--- config.mk ---
export PLATFORM = ihp-sg13g2
export DESIGN_NAME = result_bank
export DESIGN_NICKNAME = d
export VERILOG_FILES = /design/src/rtl/result_bank.sv
export SDC_FILE = /design/constraint.sdc
export NUM_CORES = 1
export LEC_CHECK = 0
export BUFFER_PORTS_ARGS = -buffer_cell sg13g2_buf_2
export CORE_MARGIN = 20
export CORE_UTILIZATION = 40
export CTS_CLUSTER_DIAMETER = 150
export DETAILED_ROUTE_END_ITERATION = 10
export MAX_ROUTING_LAYER = Metal4
export SYNTH_ARGS = -nofsm -noshare
export SYNTH_HDL_FRONTEND = slang
export SYNTH_SLANG_ARGS = --single-unit
--- constraint.sdc ---
create_clock -name ck -period 2 [get_ports ck]
set_input_delay 0.2 -clock ck [delete_from_list [all_inputs] [get_ports ck]]
set_output_delay 0.2 -clock ck [all_outputs]
set_load 0.01 [all_outputs]
--- src/rtl/result_bank.sv ---
// rtl/result_bank.sv - double-buffered sequencer result store feeding I2S left/right and host reads
// Optional per-slot peak tracking is enabled with `define RESULT_PEAK_EN.
module result_bank #(
  parameter int SLOTS  = 16,
  parameter int ADDR_W = 4
) (
  input  logic              ck,
  input  logic              reset,
  input  logic              in_we,
  input  logic [ADDR_W-1:0] in_addr,
  input  logic [15:0]       in_data,
  input  logic              in_done,
  input  logic              frame_strobe,
  input  logic [ADDR_W-1:0] left_sel,
  input  logic [ADDR_W-1:0] right_sel,
  input  logic [ADDR_W-1:0] host_raddr,
  output logic [15:0]       host_rdata,
  input  logic              status_clr,
  output logic [15:0]       left,
  output logic [15:0]       right,
  output logic              bank,
  output logic              overrun,
  output logic              underrun,
  output logic [15:0]       peak
);

  logic [15:0] mem [2][SLOTS];
  logic        pending;
  logic        done_q;
  logic        update_q;
  logic        done_edge;
  logic        swap;

  assign done_edge = in_done && !done_q;
  // pending is the registered value, so a done edge landing on a strobe cannot swap this frame
  assign swap      = frame_strobe && pending;

  always_ff @(posedge ck) begin
    if (reset) begin
      for (int b = 0; b < 2; b++)
        for (int i = 0; i < SLOTS; i++)
          mem[b][i] <= '0;
      bank       <= 1'b0;
      pending    <= 1'b0;
      done_q     <= 1'b0;
      update_q   <= 1'b0;
      left       <= '0;
      right      <= '0;
      host_rdata <= '0;
      overrun    <= 1'b0;
      underrun   <= 1'b0;
    end else begin
      done_q <= in_done;

      if (in_we && !pending)
        mem[~bank][in_addr] <= in_data;

      if (swap)
        bank <= ~bank;

      if (done_edge)
        pending <= 1'b1;
      else if (swap)
        pending <= 1'b0;

      // routing is sampled once, the cycle after the swap, from the new read bank
      update_q <= swap;
      if (update_q) begin
        left  <= mem[bank][left_sel];
        right <= mem[bank][right_sel];
      end

      host_rdata <= mem[bank][host_raddr];

      if (in_we && pending)
        overrun <= 1'b1;
      else if (status_clr)
        overrun <= 1'b0;

      if (frame_strobe && !pending)
        underrun <= 1'b1;
      else if (status_clr)
        underrun <= 1'b0;
    end
  end

`ifdef RESULT_PEAK_EN
  logic [15:0] peak_r [SLOTS];
  logic [15:0] peak_q;

  function automatic logic [15:0] mag(input logic [15:0] v);
    if (v == 16'h8000)
      return 16'h7fff;
    else if (v[15])
      return 16'(-v);
    else
      return v;
  endfunction

  function automatic logic [15:0] peak_next(input logic [15:0] old, input logic [15:0] val,
                                            input logic clr, input logic upd);
    logic [15:0] base;
    base = clr ? 16'h0000 : old;
    if (upd && (mag(val) > base))
      return mag(val);
    else
      return base;
  endfunction

  always_ff @(posedge ck) begin
    if (reset) begin
      for (int i = 0; i < SLOTS; i++)
        peak_r[i] <= '0;
      peak_q <= '0;
    end else begin
      for (int i = 0; i < SLOTS; i++)
        peak_r[i] <= peak_next(peak_r[i], mem[~bank][i], status_clr, swap);
      peak_q <= peak_r[host_raddr];
    end
  end

  assign peak = peak_q;
`else
  assign peak = 16'h0000;
`endif

endmodule

--- ihp-sg13g2_excerpts/config.mk ---
# Excerpt of ihp-sg13g2/config.mk
# A value set with ?= is a default, which the design's own settings replace.
export DONT_USE_CELLS += \
sg13g2_lgcp_1 \
sg13g2_sighold \
sg13g2_slgcp_1 \
sg13g2_dfrbp_2
export IO_PLACER_V ?= Metal2
export IO_PLACER_H ?= Metal3
export MIN_ROUTING_LAYER    ?= Metal2
export MAX_ROUTING_LAYER    ?= Metal5
--- ihp-sg13g2_excerpts/tech.lef ---
# Excerpt of ihp-sg13g2/lef/sg13g2_tech.lef
LAYER Metal1
  TYPE ROUTING ;
  DIRECTION HORIZONTAL ;
  PITCH 0.42 ;
  WIDTH 0.16 ;
END Metal1
LAYER Metal2
  TYPE ROUTING ;
  DIRECTION VERTICAL ;
  PITCH 0.48 ;
  WIDTH 0.20 ;
END Metal2
LAYER Metal3
  TYPE ROUTING ;
  DIRECTION HORIZONTAL ;
  PITCH 0.42 ;
  WIDTH 0.20 ;
END Metal3
LAYER Metal4
  TYPE ROUTING ;
  DIRECTION VERTICAL ;
  PITCH 0.48 ;
  WIDTH 0.20 ;
END Metal4
LAYER Metal5
  TYPE ROUTING ;
  DIRECTION HORIZONTAL ;
  PITCH 0.42 ;
  WIDTH 0.20 ;
END Metal5
# Excerpt of ihp-sg13g2/lef/sg13g2_stdcell.lef
SITE CoreSite
  CLASS CORE ;
  SIZE 0.48 BY 3.78 ;
END CoreSite
--- ihp-sg13g2_excerpts/setRC.tcl ---
# Excerpt of ihp-sg13g2/setRC.tcl
# kohm/um and pF/um, for estimates until the routed wires are extracted.
set_layer_rc -layer Metal2 -resistance 2.53519E-03 -capacitance 1.69121E-04
set_layer_rc -layer Metal3 -resistance 1.54329E-03 -capacitance 1.82832E-04
set_layer_rc -layer Metal4 -resistance 6.31424E-04 -capacitance 1.66454E-04
set_layer_rc -layer Metal5 -resistance 6.84051E-04 -capacitance 8.57431E-05
set_wire_rc -signal -resistance 2.07259E-03 -capacitance 1.73072E-04
set_wire_rc -clock -resistance 2.48603E-03 -capacitance 1.44812E-04
--- ihp-sg13g2_excerpts/cells.lib ---
/* Excerpt of the cell library that the flow read, with its values unchanged. Cells: for some kinds
   of gate, the type with the most total area after synthesis. Some cells of the worst setup path
   after synthesis are included. Some of that path's arcs have their delay table, in full.
   Everything else is left out. */
/* ihp-sg13g2/lib/sg13g2_stdcell_typ_1p20V_25C.lib */
library (sg13g2_stdcell_typ_1p20V_25C) {
  delay_model : table_lookup;
  capacitive_load_unit (1,pf);
  leakage_power_unit : "1pW";
  time_unit : "1ns";
  voltage_unit : "1V";
  nom_temperature : 25;
  nom_voltage : 1.2;
  operating_conditions (sg13g2_stdcell_typ_1p20V_25C) {
    process : 1;
    temperature : 25;
    voltage : 1.2;
  }
  lu_table_template (TIMING_DELAY_7x7ds1) {
    variable_1 : input_net_transition;
    variable_2 : total_output_net_capacitance;
  }
  cell (sg13g2_buf_2) {
    area : 9.072;
    cell_leakage_power : 181.545;
    pin (X) {
      direction : "output";
      function : "A";
    }
    pin (A) {
      direction : "input";
      capacitance : 0.00261926;
    }
  }
  cell (sg13g2_buf_8) {
    area : 23.5872;
    pin (X) {
      direction : "output";
      function : "A";
      timing () {
        related_pin : "A";
        timing_sense : positive_unate;
        timing_type : combinational;
        cell_fall (TIMING_DELAY_7x7ds1) {
          index_1 ("0.0186, 0.0966, 0.174, 0.3294, 0.6408, 1.263, 2.5074");
          index_2 ("0.001, 0.1872, 0.312, 0.5184, 0.864, 1.44, 2.4");
          values ( \
            "0.0630408, 0.128584, 0.164302, 0.222447, 0.319423, 0.480942, 0.749679", \
            "0.100198, 0.166951, 0.202729, 0.260967, 0.357986, 0.519298, 0.787991", \
            "0.124937, 0.193854, 0.229647, 0.287936, 0.384826, 0.546217, 0.814808", \
            "0.160674, 0.234479, 0.270332, 0.328381, 0.425315, 0.58644, 0.855168", \
            "0.209615, 0.292884, 0.329405, 0.386781, 0.483137, 0.643491, 0.912004", \
            "0.270826, 0.368124, 0.405768, 0.465241, 0.5607, 0.720198, 0.98756", \
            "0.347584, 0.465706, 0.509064, 0.569767, 0.666411, 0.82741, 1.09411" \
          );
        }
      }
    }
    pin (A) {
      direction : "input";
      capacitance : 0.00856578;
    }
  }
  cell (sg13g2_dfrbpq_1) {
    area : 48.9888;
    cell_leakage_power : 510.516;
    pin (Q) {
      direction : "output";
      function : "IQ";
      timing () {
        related_pin : "CLK";
        timing_sense : non_unate;
        timing_type : rising_edge;
        cell_fall (TIMING_DELAY_7x7ds1) {
          index_1 ("0.0186, 0.0966, 0.174, 0.3294, 0.6408, 1.263, 2.5074");
          index_2 ("0.001, 0.0234, 0.039, 0.0648, 0.108, 0.18, 0.3");
          values ( \
            "0.154285, 0.209118, 0.243731, 0.300859, 0.396453, 0.555453, 0.820278", \
            "0.191894, 0.246853, 0.281603, 0.338701, 0.434144, 0.593605, 0.857955", \
            "0.217177, 0.272107, 0.306819, 0.363899, 0.459339, 0.618299, 0.883161", \
            "0.253708, 0.308658, 0.343414, 0.400468, 0.495945, 0.654813, 0.919667", \
            "0.304544, 0.359502, 0.394272, 0.451322, 0.546755, 0.705678, 0.97054", \
            "0.373717, 0.428682, 0.463415, 0.520528, 0.615938, 0.774976, 1.03977", \
            "0.460282, 0.51517, 0.549932, 0.607023, 0.702482, 0.861511, 1.12629" \
          );
        }
      }
    }
    pin (CLK) {
      direction : "input";
      capacitance : 0.00276968;
    }
    pin (D) {
      direction : "input";
      capacitance : 0.00141962;
    }
    pin (RESET_B) {
      direction : "input";
      capacitance : 0.00508666;
    }
    ff (IQ,IQN) {
      clear : "RESET_B'";
      clocked_on : "CLK";
      next_state : "D";
    }
  }
  cell (sg13g2_mux4_1) {
    area : 38.1024;
    cell_leakage_power : 464.975;
    pin (X) {
      direction : "output";
      function : "(A0*(!S0*!S1))+(A1*(S0*!S1))+(A2*(!S0*S1))+(A3*(S0*S1))";
    }
    pin (A0) {
      direction : "input";
      capacitance : 0.0027824;
    }
    pin (A1) {
      direction : "input";
      capacitance : 0.00275974;
    }
    pin (A2) {
      direction : "input";
      capacitance : 0.00278105;
    }
    pin (A3) {
      direction : "input";
      capacitance : 0.00284281;
    }
    pin (S0) {
      direction : "input";
      capacitance : 0.00824878;
    }
    pin (S1) {
      direction : "input";
      capacitance : 0.00501805;
    }
  }
  cell (sg13g2_nand2_1) {
    area : 7.2576;
    cell_leakage_power : 81.2456;
    pin (Y) {
      direction : "output";
      function : "!(A*B)";
    }
    pin (A) {
      direction : "input";
      capacitance : 0.00288593;
    }
    pin (B) {
      direction : "input";
      capacitance : 0.00297812;
    }
  }
  cell (sg13g2_nand2b_2) {
    area : 14.5152;
    pin (Y) {
      direction : "output";
      function : "!(!A_N*B)";
      timing () {
        related_pin : "A_N";
        timing_sense : positive_unate;
        timing_type : combinational;
        cell_fall (TIMING_DELAY_7x7ds1) {
          index_1 ("0.0186, 0.0966, 0.174, 0.3294, 0.6408, 1.263, 2.5074");
          index_2 ("0.001, 0.0468, 0.078, 0.1296, 0.216, 0.36, 0.6");
          values ( \
            "0.0842136, 0.188233, 0.254974, 0.364938, 0.548765, 0.855287, 1.36588", \
            "0.122387, 0.226631, 0.293458, 0.40356, 0.587554, 0.894106, 1.40512", \
            "0.148539, 0.254066, 0.320917, 0.431082, 0.615266, 0.92166, 1.43262", \
            "0.18721, 0.295218, 0.362141, 0.472347, 0.656424, 0.963047, 1.47398", \
            "0.240283, 0.354225, 0.421262, 0.53126, 0.715459, 1.02227, 1.53309", \
            "0.305728, 0.43165, 0.497936, 0.608675, 0.79228, 1.09934, 1.60973", \
            "0.386684, 0.53154, 0.601177, 0.71073, 0.894434, 1.20021, 1.71059" \
          );
        }
      }
    }
    pin (A_N) {
      direction : "input";
      capacitance : 0.00219968;
    }
    pin (B) {
      direction : "input";
      capacitance : 0.00561566;
    }
  }
  cell (sg13g2_o21ai_1) {
    area : 9.072;
    cell_leakage_power : 126.64;
    pin (Y) {
      direction : "output";
      function : "!((A1+A2)*B1)";
    }
    pin (A1) {
      direction : "input";
      capacitance : 0.00337155;
    }
    pin (A2) {
      direction : "input";
      capacitance : 0.0033406;
    }
    pin (B1) {
      direction : "input";
      capacitance : 0.00320963;
    }
  }
}
Cells and area after synthesis, for the excerpt's cell types --
Cells by type:
- dfrbpq_1 | count 567, area of all instances 27776.6 um^2
- mux4_1 | count 317, area of all instances 12078.5 um^2
- o21ai_1 | count 399, area of all instances 3619.7 um^2
- nand2_1 | count 290, area of all instances 2104.7 um^2
- buf_2 | count 125, area of all instances 1134.0 um^2
- buf_8 | count 38, area of all instances 896.3 um^2
- nand2b_2 | count 1, area of all instances 14.5 um^2
- types not in the excerpt (29) | count 1148, area of all instances 15190.0 um^2
- total | count 2885, area of all instances 62814.3 um^2

Worst setup path after synthesis, arc by arc --
Ideal clock, no wire load.
Launch: path type register -> register, launch clock arrival 0.0000 ns
Arcs:
- dfrbpq_1 | arc CLK->Q, edge in and out rise->fall, input slew 0.0000 ns, output load 0.0168 pF, arc delay 0.1839 ns, output arrival 0.1839 ns
- buf_16 | arc A->X, edge in and out fall->fall, input slew 0.0597 ns, output load 0.0167 pF, arc delay 0.0854 ns, output arrival 0.2693 ns
- nand2b_2 | arc A_N->Y, edge in and out fall->fall, input slew 0.0206 ns, output load 0.0084 pF, arc delay 0.1020 ns, output arrival 0.3714 ns
- buf_8 | arc A->X, edge in and out fall->fall, input slew 0.0410 ns, output load 0.0193 pF, arc delay 0.0802 ns, output arrival 0.4516 ns
- or4_2 | arc D->X, edge in and out fall->fall, input slew 0.0236 ns, output load 0.0036 pF, arc delay 0.1943 ns, output arrival 0.6459 ns
- buf_4 | arc A->X, edge in and out fall->fall, input slew 0.0529 ns, output load 0.0171 pF, arc delay 0.0901 ns, output arrival 0.7360 ns
- o21ai_1 | arc A2->Y, edge in and out fall->rise, input slew 0.0292 ns, output load 0.0031 pF, arc delay 0.0773 ns, output arrival 0.8134 ns
- nand2_1 | arc B->Y, edge in and out rise->fall, input slew 0.0721 ns, output load 0.0036 pF, arc delay 0.0635 ns, output arrival 0.8769 ns
- buf_4 | arc A->X, edge in and out fall->fall, input slew 0.0383 ns, output load 0.0336 pF, arc delay 0.0946 ns, output arrival 0.9715 ns
- buf_4 | arc A->X, edge in and out fall->fall, input slew 0.0406 ns, output load 0.0500 pF, arc delay 0.1071 ns, output arrival 1.0786 ns
- mux2_1 | arc S->X, edge in and out fall->rise, input slew 0.0525 ns, output load 0.0014 pF, arc delay 0.1313 ns, output arrival 1.2099 ns
At the end point: arrival 1.2099 ns, data required time 1.8819 ns, slack 0.6720 ns

==> flow_summary.json <==
{
  "outcome": "complete, but fails checks",
  "failed_checks": "fanout limit",
  "hold_class": "in -> reg",
  "switching_share": 0.171,
  "dpl.cell_count": 3698,
  "core_area_um2": 156000,
  "die_w_um": 436,
  "ys.flop_type": "dfrbpq_1",
  "fin_crit_sh": 0.948,
  "yosys.area.top_type_share": 0.442,
  "placementRows": 104,
  "grt_pass1_wl_um": 221000,
  "dpl.hpwl_um": 121000,
  "dp_worst_setup_slack_ps": 32.7,
  "clock_path_buffers": 3,
  "clk_pin_slew_ps": 30,
  "die_h_um": 436,
  "area_delta_synth_final_pct": 15.8,
  "grtUsagemetal3": 0.169,
  "power_per_cell_area_nw_per_um2": 400,
  "yosysSeqAreaShare": 0.442,
  "cts_tree": "built",
  "die_area_um2": 190000,
  "routedWlPerCell_um": 40.9,
  "vias": 25568,
  "leakage_nw": 5630,
  "start_kind": "flop",
  "fin_nets": 3828,
  "finalSetupViolations": 0,
  "drt_iter0_drc": 1671,
  "diodes": 0,
  "worstPathMaxFanout": 8,
  "grt_max_degree": 17,
  "use_metal2": 0.252,
  "wl_metal2_um": 78500,
  "synth.largest_area_cell": "dfrbpq_1",
  "clock_latency_ps": 350,
  "gp_congestion": 0.572,
  "worst_pin_slew_ps": 553,
  "crit_path_end_kind": "flop",
  "placed_area_um2": 68300,
  "finalMaxSlewViolations": 0,
  "finalPower_mw": 29.1,
  "routed_wirelength_um": 155000,
  "setup_slack_ps": 105,
  "root_buffer": "buf_16",
  "worstPathRequired_ps": 2220,
  "drtPass1Iterations": 5,
  "ir_drop_mv": 10.5,
  "ys.warnings.count": 1,
  "start_util": 0.403,
  "synthCells": 2885,
  "rsz0062_at_grt": "no",
  "final.min_clock_period_ps": 1900,
  "via_per_inst": 6.73,
  "n_tap_cell": 0,
  "cts_setup_buffers": 0,
  "yosysUniqueCellTypes": 36,
  "finalClockSkew_ps": 9.42,
  "cts-htree-levels": 4,
  "drv_fanout": 1,
  "p_seq_frac": 0.546,
  "drc": 0,
  "hold_viol_final": 0,
  "fillCellCount": 8755,
  "cts_num_sinks": 567,
  "p_switching_mw": 4.97,
  "avgSynthCellArea_um2": 21.8,
  "maxCapViolCount": 0,
  "port_buffers": 88,
  "path_class": "reg -> reg",
  "grt_pass1_vias": 26234,
  "arrival_ps": 2120,
  "antenna_left": 0,
  "finalInstanceArea_um2": 72700,
  "gr-total-overflow": 0,
  "fmax_mhz": 528,
  "tns_ps": 0,
  "grt_antenna_before_repair": 1,
  "max_slew_margin": 0.779,
  "clkPwrFrac": 0.368,
  "use_metal4": 0.00426,
  "layout-drive-gt1-share": 0.0998,
  "route.metal4.wl_um": 7180,
  "grtUsageTotal": 0.144,
  "wl_metal3_um": 69700,
  "cts_buffers": 88,
  "io_pins": 105,
  "ys_top_cells_by_area": "dfrbpq_1, mux4_1, mux2_1, o21ai_1, nand2_1",
  "synth_area_um2": 62800,
  "combPwrFrac": 0.086,
  "top_usage_layer": "Metal2",
  "intPower_mw": 24.1,
  "fin_cells": 3798,
  "synth_seq_cells": 567
}
==> layer usage <==
metal   up-vias  part of all wire
Metal5        -                 0
Metal2    12163              0.51
Metal1    12679                 -
Metal4        0             0.046
Metal3      726              0.45
==> registers in the layout (all words and copies together), names as in the netlist, named ones only <==
name / flops
mem: 512
bank: 1
host_rdata: 16
overrun: 1
update_q: 1
pending: 1
done_q: 1
right: 16
left: 16
underrun: 1
==> through the flow <==
| step | hold slack (ps) | util |
|---|---|---|
| 6_report | 81.7 | 0.467 |
| 5_1_grt | 22.6 | 0.467 |
| 4_1_cts | 8.19 | 0.467 |
| 3_5_place_dp | 293 | 0.439 |
| 3_3_place_gp | 288 | 0.438 |
| 2_1_floorplan | 276 | - |
==> area by class of cell <==
cell class              instances  area (um2)  area share
inverters                       7        43.5    0.000599
clock inverters                 1        5.44   0.0000749
multi-input cells            1927       30600       0.421
tie cells                     583        4230      0.0582
repair buffers                616        5620      0.0773
flip-flops and latches        567       27800       0.382
clock buffers                  97        4400      0.0605
==> cells by family (layout without fill, tap and decap cells) <==
logic type / Yosys count / in the layout / share of synthesized area
DFF: 567 / 567 / 0.442
and+or+nand+nor: 676 / 676 / 0.0876
muxes: 806 / 806 / 0.334
xor gates and xnor gates: 1 / 1 / 0.000231
other: 2 / 583 / 0.000231
buffers and inverters: 389 / 721 / 0.0698
AOI/OAI and AO/OA: 444 / 444 / 0.0659
==> power groups by stage <==
stage	registers (mW)	logic (mW)	clock network, mW
5_1_grt	15.9	2.65	11.1
4_1_cts	15.9	2.49	10.7
3_5_place_dp	16.0	2.48	0
6_report	15.9	2.52	10.7
2_1_floorplan	15.9	1.96	0
3_3_place_gp	16.0	2.47	0
==> worst max-delay path, cell delays in order (launching register included) <==
cell and delay, ps:
dfrbpq_1 340, buf_8 170, buf_8 110, buf_8 70, buf_2 150, buf_4 170, mux2_1 190, mux4_1 210
mux4_1 200, nor2_1 100, nor2_1 60
==> timing repair <==
item                                   CTS  global route
setup endpoints to repair                0             3
hold buffers                             2             0
endpoints found under the hold margin    3             0
gates resized for setup                  0             1
==> cells in the mapped netlist, types with 8 or more instances <==
| library cell | instances |
|---|---|
| nor2b_1 | 9 |
| a21o_1 | 11 |
| nand2b_1 | 26 |
| nor2_1 | 94 |
| dfrbpq_1 | 567 |
| a221oi_1 | 11 |
| and2_1 | 16 |
| buf_2 | 125 |
| nand2_1 | 290 |
| a21oi_1 | 17 |
| nand3_1 | 194 |
| mux4_1 | 317 |
| buf_8 | 38 |
| buf_1 | 149 |
| nor4_1 | 8 |
| mux2_2 | 16 |
| buf_4 | 63 |
| nor3_1 | 24 |
| mux2_1 | 473 |
| o21ai_1 | 399 |
==> worst paths after layout <==
| path | depth (start not counted) | start | endpoint | slack (ps) |
|---|---|---|---|---|
| max | 10 | flop | right[0]$_SDFFE_PP0P_ | 100 |
| min | 4 | status_clr | underrun$_SDFFE_PP0P_ | 80 |
| max reg2reg | 10 | flop | right[0]$_SDFFE_PP0P_ | 100 |
| min reg2reg | 2 | mem[0][147]$_SDFFCE_PN0P_ | mem[0][147]$_SDFFCE_PN0P_ | 300 |
==> cells in the final DEF, fill, tap and decap left out, drive strengths merged, types with 4 or more instances in the layout <==
cell and count:
dfrbpq 567, inv 8, nand4 4, nor2 94, a221oi 11, mux2 489, and2 16, nor4 9
nand2 290, a22oi 5, a21o 11, buf 711, o21ai 399, nor2b 9, a21oi 18, or2 4
tiehi 567, nor3 24, nand3 194, nand2b 27, tielo 16, mux4 317
No activity file was read; power rests on OpenSTA's default activity.
